## config.mk

```make
export PLATFORM = asap7
export DESIGN_NAME = rr_arbiter_x4
export DESIGN_NICKNAME = d
export VERILOG_FILES = /design/src/rtl/rr_arbiter_x4.sv
export SDC_FILE = /design/constraint.sdc
export NUM_CORES = 1
export LEC_CHECK = 0
export BUFFER_PORTS_ARGS = -buffer_cell BUFx2_ASAP7_75t_R
export CELL_PAD_IN_SITES_DETAIL_PLACEMENT = 1
export CELL_PAD_IN_SITES_GLOBAL_PLACEMENT = 2
export CORE_ASPECT_RATIO = 0.5
export CORE_MARGIN = 0.5
export CORE_UTILIZATION = 33
export CORNER = BC
export DETAILED_ROUTE_END_ITERATION = 16
export GPL_TIMING_DRIVEN = 0
export HOLD_SLACK_MARGIN = 2.0
export PLACE_DENSITY_LB_ADDON = 0.1
export SYNTH_ARGS = -nofsm -noshare
export SYNTH_HDL_FRONTEND = slang
export SYNTH_SLANG_ARGS = --single-unit
```

## constraint.sdc

```tcl
# times in ps, capacitances in fF
create_clock -name clk -period 230 [get_ports clk]
set_clock_uncertainty 15 [all_clocks]
set_input_delay 11.5 -clock clk [delete_from_list [all_inputs] [get_ports clk]]
set_output_delay 11.5 -clock clk [all_outputs]
set_load 1 [all_outputs]
```

## src/rtl/rr_arbiter_x4.sv

```systemverilog
// Four-requester arbiter with fixed-priority and round-robin modes, a hold
// timeout, and a mandatory one-cycle turnaround between consecutive grants.
module rr_arbiter_x4 #(
    parameter int unsigned MAX_HOLD = 8
) (
    input  logic       clk,
    input  logic       reset,
    input  logic       enable,
    input  logic       mode,
    input  logic [3:0] req,
    input  logic       done,
    output logic [3:0] gnt,
    output logic [1:0] gnt_idx,
    output logic       busy,
    output logic       timeout
);

    typedef enum logic [1:0] {
        S_IDLE    = 2'd0,
        S_GRANT   = 2'd1,
        S_RELEASE = 2'd2
    } state_t;

    localparam logic [7:0] MAX_HOLD_C = 8'(MAX_HOLD);

    state_t     state_q, state_d;
    logic [3:0] gnt_q, gnt_d;
    logic [1:0] idx_q, idx_d;
    logic [1:0] ptr_q, ptr_d;
    logic [7:0] hold_q, hold_d;
    logic       timeout_q, timeout_d;
    logic       busy_q, busy_d;

    logic [3:0] rot_req;
    logic [1:0] fix_idx, rr_off, rr_idx, win_idx;
    logic       arb_go, hold_exp, req_live, grant_end;

    // rot_req[gi] is the request of the requester gi+1 places after ptr.
    for (genvar gi = 0; gi < 4; gi++) begin : g_rot
        assign rot_req[gi] = req[2'(ptr_q + 2'(gi + 1))];
    end

    always_comb begin
        fix_idx = 2'd0;
        for (int i = 0; i < 4; i++) begin
            if (req[i]) fix_idx = 2'(i);
        end
    end

    always_comb begin
        rr_off = 2'd0;
        for (int i = 3; i >= 0; i--) begin
            if (rot_req[i]) rr_off = 2'(i);
        end
    end

    assign rr_idx    = ptr_q + 2'd1 + rr_off;
    assign win_idx   = mode ? rr_idx : fix_idx;
    assign arb_go    = enable && (|req);
    assign hold_exp  = (hold_q == MAX_HOLD_C);
    assign req_live  = req[idx_q];
    assign grant_end = done || !req_live || hold_exp;

    always_ff @(posedge clk) begin
        if (reset) begin
            state_q   <= S_IDLE;
            gnt_q     <= 4'b0000;
            idx_q     <= 2'd0;
            ptr_q     <= 2'd3;
            hold_q    <= 8'd0;
            timeout_q <= 1'b0;
            busy_q    <= 1'b0;
        end else begin
            state_q   <= state_d;
            gnt_q     <= gnt_d;
            idx_q     <= idx_d;
            ptr_q     <= ptr_d;
            hold_q    <= hold_d;
            timeout_q <= timeout_d;
            busy_q    <= busy_d;
        end
    end

    always_comb begin
        state_d = state_q;
        unique case (state_q)
            S_IDLE, S_RELEASE: state_d = arb_go ? S_GRANT : S_IDLE;
            S_GRANT:           state_d = grant_end ? S_RELEASE : S_GRANT;
            default:           state_d = S_IDLE;
        endcase
    end

    always_comb begin
        gnt_d     = gnt_q;
        idx_d     = idx_q;
        ptr_d     = ptr_q;
        hold_d    = hold_q;
        timeout_d = 1'b0;
        unique case (state_q)
            S_GRANT: begin
                if (grant_end) begin
                    gnt_d     = 4'b0000;
                    hold_d    = 8'd0;
                    // done takes precedence over the hold limit
                    timeout_d = hold_exp && !done && req_live;
                end else begin
                    hold_d = hold_q + 8'd1;
                end
            end
            default: begin
                gnt_d  = 4'b0000;
                hold_d = 8'd0;
                if (arb_go) begin
                    gnt_d  = 4'b0001 << win_idx;
                    idx_d  = win_idx;
                    ptr_d  = win_idx;
                    hold_d = 8'd1;
                end
            end
        endcase
        busy_d = |gnt_d;
    end

    assign gnt     = gnt_q;
    assign gnt_idx = idx_q;
    assign busy    = busy_q;
    assign timeout = timeout_q;

endmodule
```

Word-level counts from Yosys, hierarchy flattened
Cells that the tools add are included.
- bits in registers: 20
- output and inout port bits: 8
- logic and storage cells: 63
- add/subtract/negate cells: 5
- $lt $le $gt $ge: 5
- equal/unequal tests: 3
- shift-type cells: 1
- mux-type cells: 27
- bitwise gates (word level): 2
- reduce and logical (&&, ||, !) cells: 13
- operators by type and width (kind ; number):
    2-to-1 mux 2 bit ; 8
    2-to-1 mux 8 bit ; 2
    < comparator 2 x 3 -> 1 bit (second input constant) ; 5
    2-to-1 mux 4 bit ; 3
    binary-select mux 1 bit (select 2 bit) ; 5
    adder 8 x 1 -> 8 bit (second input constant) ; 1
    equality test 8 x 4 -> 1 bit (second input constant) ; 1
    2-to-1 mux 1 bit ; 8
    OR reduction 4 bit ; 2
    adder 2 bit (second input constant) ; 2
    case mux 2 bit (2 select lines) ; 1
    << shifter 1 x 2 -> 4 bit (first input constant) ; 1
    logical AND 1 bit ; 3
    OR reduction 3 bit ; 1
    adder 2 x 1 -> 2 bit (second input constant) ; 1
    adder 2 bit ; 1
    equality test 2 x 1 -> 1 bit (second input constant) ; 1
    equality test 2 bit (second input constant) ; 1
    logical NOT 1 bit ; 2
    logical NOT 2 bit ; 1
    logical OR 1 bit ; 2
    NOT 1 bit ; 2
    AND reduction 2 bit ; 1
    OR reduction 2 bit ; 1

Logic depth before layout (Yosys ltp)
Gate-level depths: netlist (run 1).
- depth in word-level cells: 12
- mapped depth: 8
- depth with buffers taken out: 7

Worst setup path before layout (run 1)
OpenSTA, ideal clock, no wires.
- kind: reg2reg
- start: register ptr_q[0]
- end: register gnt_q[0], in the netlist gnt[0]
- library setup time: 14.6 ps
- arrival: 202.1 ps
- data required time: 200.4 ps
- path slack: -1.7 ps
- stages on the path, launching flop included: 8
- buffers on the path: 0
- clock period less this slack: 231.7 ps
- path through: DFFHQNx1 INVx1 AND2x2 OR4x1 OA211x2 OR3x2 OR3x1 AOI21x1
- word-level cells in the longest chain between the ends: 11
- RTL lines (element ; RTL line ; text):
    from (decl) ; 29 ; logic [1:0] ptr_q, ptr_d;
    from (signal assigned) ; 77 ; ptr_q <= ptr_d;
    adder 2 bit / binary-select mux 1 bit (select 2 bit) (equally long branches) ; 40 ; assign rot_req[gi] = req[2'(ptr_q + 2'(gi + 1))];
    binary-select mux 1 bit (select 2 bit) / 2-to-1 mux 1 bit (equally long branches) ; 40 ;
    2-to-1 mux 1 bit (not written as such) / 2-to-1 mux 2 bit (equally long branches) ; 40, 53 ;
    2-to-1 mux 2 bit (3 in a row) ; 53 ; if (rot_req[i]) rr_off = 2'(i);
    adder 2 bit * ; 57 ; assign rr_idx = ptr_q + 2'd1 + rr_off;
    2-to-1 mux 2 bit * ; 58 ; assign win_idx = mode ? rr_idx : fix_idx;
    << shifter 1 x 2 -> 4 bit * ; 114 ; gnt_d = 4'b0001 << win_idx;
    2-to-1 mux 4 bit * ; 113 ; if (arb_go) begin
    2-to-1 mux 4 bit * ; 99 ; unique case (state_q)
    to (signal assigned) ; 75 ; gnt_q <= gnt_d;
    to (decl) ; 27 ; logic [3:0] gnt_q, gnt_d;
Mark *: on every way between the ends. The rest lies on a longest branch, timed or not. The select of a mux whose other input is x is not followed.
A chain may end at the register's enable or synchronous reset.

Worst setup path in the final report (run 1)
Same ends and word-level chain as after synthesis.

==> results by group, run 1 <==
Clock network
  • Clock Tree Buf Depth: 2
  • TritonCTS clock tree: done
  • Clk pin slew, worst setup/hold paths: 27 ps
  • Clk sinks: 20
  • Post-cts sizing count: 0
  • H-tree depth: 1
  • Clk Latency, worst-skew pair: 35 ps
  • Root buffer cell: BUFx2
  • CTS buffer count: 3

Floorplan
  • Die Wd: 11.0 um
  • FP Rows: 18
  • Die Y: 5.99 um
  • Initial Utilization: 34.1%
  • Core box area: 48.3 um^2
  • Die Area: 65.8 um^2
  • Ports: 17

Timing
  • Max_slew headroom: 85.3%
  • Slew @ Worst Pin: 46.9 ps
  • Final setup viols: 2
  • RSZ-0062 raised after global routing: yes
  • Fin. Hold Viols: 0
  • Period utilisation layout: 101%
  • FMAX: 4310 MHz
  • Hold WS: 5.51 ps
  • Final worst slack: -1.93 ps
  • Slew Limit Fails: 0
  • Min Tclk post-route: 232 ps

Power and ir drop
  • Tot Pwr: 0.000285 W
  • PwrDens: 14500 nW/um^2
  • VDD IR max: 0.00580 V
  • Static Leak: 12.3 nW

Min path
  • Worst hold endpoint: ptr_q[1]
  • HP Class: in2reg
  • Hold Startpoint: enable
  • WHS Path Cells: 4

Layout
  • ANT cells: 0
  • Layout Area Growth over Synthesis: 19.8%
  • Multi-input logic area: 9.51 um^2
  • Share of cells above drive strength 1: 42.4%
  • # fillers: 328
  • Reg area: 5.85 um^2
  • Final Cell Area: 19.7 um^2
  • Final nets: 175

Setup path
  • RR Endpoint: gnt[0]
  • Worst endpoint required time: 244 ps
  • Crit-path max FO: 6
  • Top delay family on crit path: compound AO/OA/AOI/OAI gates
  • Crit Reg-Reg Startpoint: ptr_q[0]
  • Arr. time, crit path: 246 ps
  • Startpoint types: register
  • Crit-path max cell delay: 56 ps
  • Worst setup path class: reg2reg
  • CP bufs+invs: 0
  • CP max stage cell: DFFHQNx2
  • Critical path, cell by cell: AND2x2 -> AO22x1 -> AO221x2 -> OA211x2 -> OR3x2 -> OR3x1 -> AOI21x1
  • R2R Setup Slk: -2 ps
  • CP endpoint kind: register
  • R2R depth: 7

Routing
  • Residual DRC: 0
  • Routed WL per cell: 1.55 um
  • Routed vias/inst: 6.23
  • Via count of the routed design: 1253
  • WL final: 312 um
  • Initial DRC Count: 13
  • ANT nets after route: 0
  • TritonRoute pass-1 iters: 2

Logic synthesis
  • Yosys Warn Count: 1
  • Synth cell count leaders: DFFHQNx1 (20), INVx1 (19), AND3x1 (11)
  • Post-synthesis cell count: 136
  • Area share of the largest cell type after synthesis: 35.5%
  • Cell taking the most area after synthesis: DFFHQNx1
  • #FFs+latches synth: 20
  • Sequential cell area fraction in the yosys report: 35.5%
  • Syn Area/Cell: 0.121 um^2
  • Synth Net Count: 145
  • Area contributors post-synth: DFFHQNx1 (35%), OA21x2 (6.2%), AND3x1 (5.9%)
  • Most common flop cell mapped by yosys: DFFHQNx1
  • Cell with the most instances after synthesis: DFFHQNx1
  • Synth Cell Area: 16.4 um^2
  • Yosys cell types: 27
  • Async S/R FF share, synth: 0%

GRT
  • Global-route wire length before repair: 537 um
  • GRT Overall Usage: 6.55%
  • Vias in the first global route: 1225
  • Largest net degree at the start of global routing: 12
  • Grt total ovfl: 0

Run status
  • Failing checks: setup timing
  • Status: finished, violations left

Placed design
  • Area of placed instances: 18.5 um^2
  • HPWL Detailed: 232 um
  • Gpl congestion: 0.512
  • # port buffers: 14

Run
  • Max-Cap Viols: 0
-- per-layer routing --
layer	vias to the layer above	global-route usage [%]	routed length, um
M7	-	0	0
M6	0	0	0
M5	0	2.33	9
M4	16	1.70	11
M3	44	13.0	147
M2	666	15.0	143
M1	527	-	-
-- worst register-to-register path, delay by kind of cell, from the launching register on --
| kind | cells | stage delay (ps) |
|---|---|---|
| compound gates | 4 | 80 |
| flops | 1 | 56 |
| simple gates | 3 | 74 |
-- cell usage in the layout (no fill, tap or decap), types with 3 or more instances in the layout --
cell / netlist / final
AND4x1: 4 / 4
NOR3x1: 4 / 4
AO21x1: 3 / 3
BUFx3: 0 / 4
OR2x2: 7 / 7
AND2x2: 9 / 9
NOR2x1: 7 / 7
OR4x1: 5 / 5
OA21x2: 10 / 10
NAND2x1: 8 / 8
AND3x1: 11 / 11
DFFHQNx1: 20 / 19
OA211x2: 5 / 5
BUFx2: 1 / 26
OR3x1: 8 / 8
INVx1: 19 / 18
-- state kept, by name, indices dropped and copies added (netlist names) --
register	flops
gnt	4
gnt_idx	2
state_q	2
timeout	1
busy	1
hold_q	8
ptr_q	2
-- per-stage QoR --
stage	util, %	setup TNS, ps	instances	worst slack (ps)
2_1_floorplan	-	0	136	0.0900
3_3_place_gp	38.4	-19.7	186	-8.82
3_5_place_dp	38.4	-24.4	186	-10.3
4_1_cts	40.8	-6.63	201	-4.57
5_1_grt	40.8	-22.0	201	-9.03
6_report	40.8	-3.41	201	-1.93
-- where the power goes --
group / leakage [nW] / total [W] / switching [W] / internal (W)
Sequential: 3.24 / 0.000146 / 0.00000712 / 0.000139
Combinational: 8.92 / 0.0000759 / 0.0000362 / 0.0000397
Clock: 0.174 / 0.0000637 / 0.0000404 / 0.0000233
Total: 12.3 / 0.000285 / 0.0000837 / 0.000202
-- cell families (layout without fill, tap and decap cells) --
| logic type | after synthesis | in the layout | synth area share, % |
|---|---|---|---|
| DFF | 20 | 20 | 35.5 |
| AOI/OAI and AO/OA | 26 | 26 | 17.6 |
| xor gates and xnor gates | 2 | 2 | 1.95 |
| buffers and inverters | 22 | 51 | 6.74 |
| and+or+nand+nor | 66 | 66 | 38.3 |
-- timing repair --
action / in CTS / in global routing
cloned: 0 / 0
hold buffers: 7 / 0
setup buffers: 4 / 0
endpoints found under the setup margin: 4 / 4
pin swaps: 6 / 4
endpoints found under the hold margin: 6 / 0
-- area by class of cell --
class                           count  area share (%)
Multi-Input combinational cell     94            48.3
Sequential cell                    20            29.7
Timing Repair Buffer               25            9.55
Tap cell                           36            5.33
Inverter                           20            4.59
Clock buffer                        4            1.48
Buffer                              2            1.11
-- how the worst max path moves through the flow --
stage	to	startpoint	cells past startpoint	slack, ps
6_report	gnt[0]	ptr_q[0]	7	-2
2_1_floorplan	gnt[0]	ptr_q[0]	7	0.09
3_5_place_dp	gnt[0]	ptr_q[0]	7	-10
5_1_grt	gnt[0]	ptr_q[0]	7	-9
4_1_cts	ptr_q[0]	ptr_q[0]	7	-5
3_3_place_gp	gnt[0]	ptr_q[0]	7	-9
No activity file was read; power rests on OpenSTA's default activity.
==> run 2: changes to the inputs <==
REMOVE_ABC_BUFFERS = 1   (was not set)
==> run 2 against run 1 <==
The flow still finishes with violations (setup timing). Design area is 0.96% lower. Critical path depth stayed put. Critical path type unchanged. Setup slack worse by 0.22 ps. Hold slack worse by 1.2 ps. Global-route usage is 0.32 points lower. Critical endpoint unchanged. Die area stayed put.
==> results by group, run 2 (same netlist as run 1, synthesis figures left out) <==
Run status
  • Status: finished, violations left
  • Failing checks: setup timing

Layout
  • Multi-input logic area: 9.51 um^2
  • Share of cells above drive strength 1: 41.7%
  • Core Util, Final: 40.4%
  • # fillers: 322
  • Reg area: 5.85 um^2
  • Top reg by flops: hold_q
  • Commonest non-fill, non-tap cell in the layout: BUFx2
  • Final nets: 173
  • Layout Area Growth over Synthesis: 18.6%
  • ANT cells: 0
  • Max reg flops: 8
  • Most frequent cells in the layout: BUFx2 (25), DFFHQNx1 (19), INVx1 (18)

GRT
  • Global-route wire length before repair: 516 um
  • GRT busiest layer: M2
  • Largest net degree at the start of global routing: 12
  • Vias in the first global route: 1172
  • Grt total ovfl: 0
  • GRT Overall Usage: 6.23%
  • Grt M2 use: 14.7%
  • M3 global-route usage: 12.1%
  • M4 Use GR: 1.95%

Timing
  • FMAX: 4310 MHz
  • Max_slew headroom: 85.5%
  • RSZ-0062 raised after global routing: yes
  • Final setup viols: 2
  • Final worst slack: -2.15 ps
  • Period utilisation layout: 101%
  • Slew @ Worst Pin: 46.5 ps
  • Min Tclk post-route: 232 ps
  • Slew Limit Fails: 0
  • Fin. Hold Viols: 0

Setup path
  • Worst setup path class: reg2reg
  • Crit-path max FO: 7
  • CP endpoint kind: register
  • Arr. time, crit path: 246 ps
  • Startpoint types: register
  • Worst endpoint required time: 244 ps
  • R2R Setup Slk: -2 ps

Clock network
  • H-tree depth: 1
  • TritonCTS clock tree: done
  • CTS buffer count: 3
  • Clock Tree Buf Depth: 2
  • Clk pin slew, worst setup/hold paths: 27 ps
  • Clk sinks: 20
  • Root buffer cell: BUFx2
  • Clk Latency, worst-skew pair: 35 ps

Placed design
  • DP Worst Slack: -16.9 ps
  • HPWL Detailed: 236 um
  • # port buffers: 16
  • Gpl congestion: 0.509

Routing
  • M2 wire length: 143 um
  • Initial DRC Count: 23
  • TritonRoute pass-1 iters: 2
  • Via count of the routed design: 1217
  • Routed wl M4: 10 um
  • Routed vias/inst: 6.12
  • WL final: 309 um
  • Residual DRC: 0
  • Routed WL per cell: 1.55 um
  • Routed wl M3: 146 um
  • ANT nets after route: 0

Floorplan
  • Initial Utilization: 34.1%
  • FP Rows: 18
  • Ports: 17
  • Die Wd: 11.0 um
  • Die Area: 65.8 um^2
  • Die Y: 5.99 um
  • Core box area: 48.3 um^2

Power and ir drop
  • Static Leak: 12.1 nW
  • PwrDens: 14900 nW/um^2
  • Tot Pwr: 0.000290 W
  • VDD IR max: 0.00322 V

Run
  • Max-Cap Viols: 0

Min path
  • HP Class: in2reg
[run 2: cell types whose count changed in the layout (fill, tap and decap cells not counted), sizes merged]
cell / previous run / this run
BUF: 31 / 29
[run 2: where the power goes]
group / internal (W) / switching (W)
clock network: 0.0000282 / 0.0000424
logic: 0.0000384 / 0.0000354
registers: 0.000139 / 0.00000724
[run 2: path summary, 6_finish.rpt]
| kind | startpoint | endpoint | cells past startpoint |
|---|---|---|---|
| worst max register to register | ptr_q[0] | gnt[0] | 7 |
| worst min-delay path | enable | ptr_q[1] | 4 |
| worst min register to register | state_q[1] | state_q[1] | 1 |
| worst max-delay path | ptr_q[0] | gnt[0] | 7 |
[run 2: layer usage]
layer	vias up	share of wire, %
M2	649	46
M6	0	0
M1	523	-
M5	0	2.6
M4	11	3.2
M7	-	0
M3	34	47
[run 2: repair_timing]
| action | in CTS | in global routing |
|---|---|---|
| hold buffers | 6 | 0 |
| gates resized for setup | 2 | 0 |
| endpoints found under the hold margin | 7 | 0 |
| pin swaps | 6 | 5 |
| setup buffers | 3 | 0 |
| endpoints found under the setup margin | 5 | 5 |
[run 2: final cells by class]
| cell class | count | area share [%] |
|---|---|---|
| clock buffers | 4 | 1.72 |
| inverters | 20 | 4.63 |
| multi-input cells | 94 | 48.7 |
| flip-flops and latches | 20 | 30.0 |
| well taps | 36 | 5.38 |
| repair buffers | 25 | 9.57 |
[run 2: critical path, cell delays in order (launching register included)]
cell and delay (ps):
DFFHQNx2 57, AND2x2 20, AO22x1 18, AO221x2 29, OA211x2 24, OR3x2 29
OR3x1 24, AOI21x1 8
[run 2: through the flow]
step           cell area (um^2)  std cells  setup TNS, ps  hold WS (ps)
2_1_floorplan              16.2        134          -2.56         -8.77
3_3_place_gp               18.4        186          -59.0          13.6
3_5_place_dp               18.4        186          -59.3          13.7
4_1_cts                    19.5        199          -8.76          3.49
5_1_grt                    19.5        199          -19.7          5.42
6_report                   19.5        199          -2.73          4.32
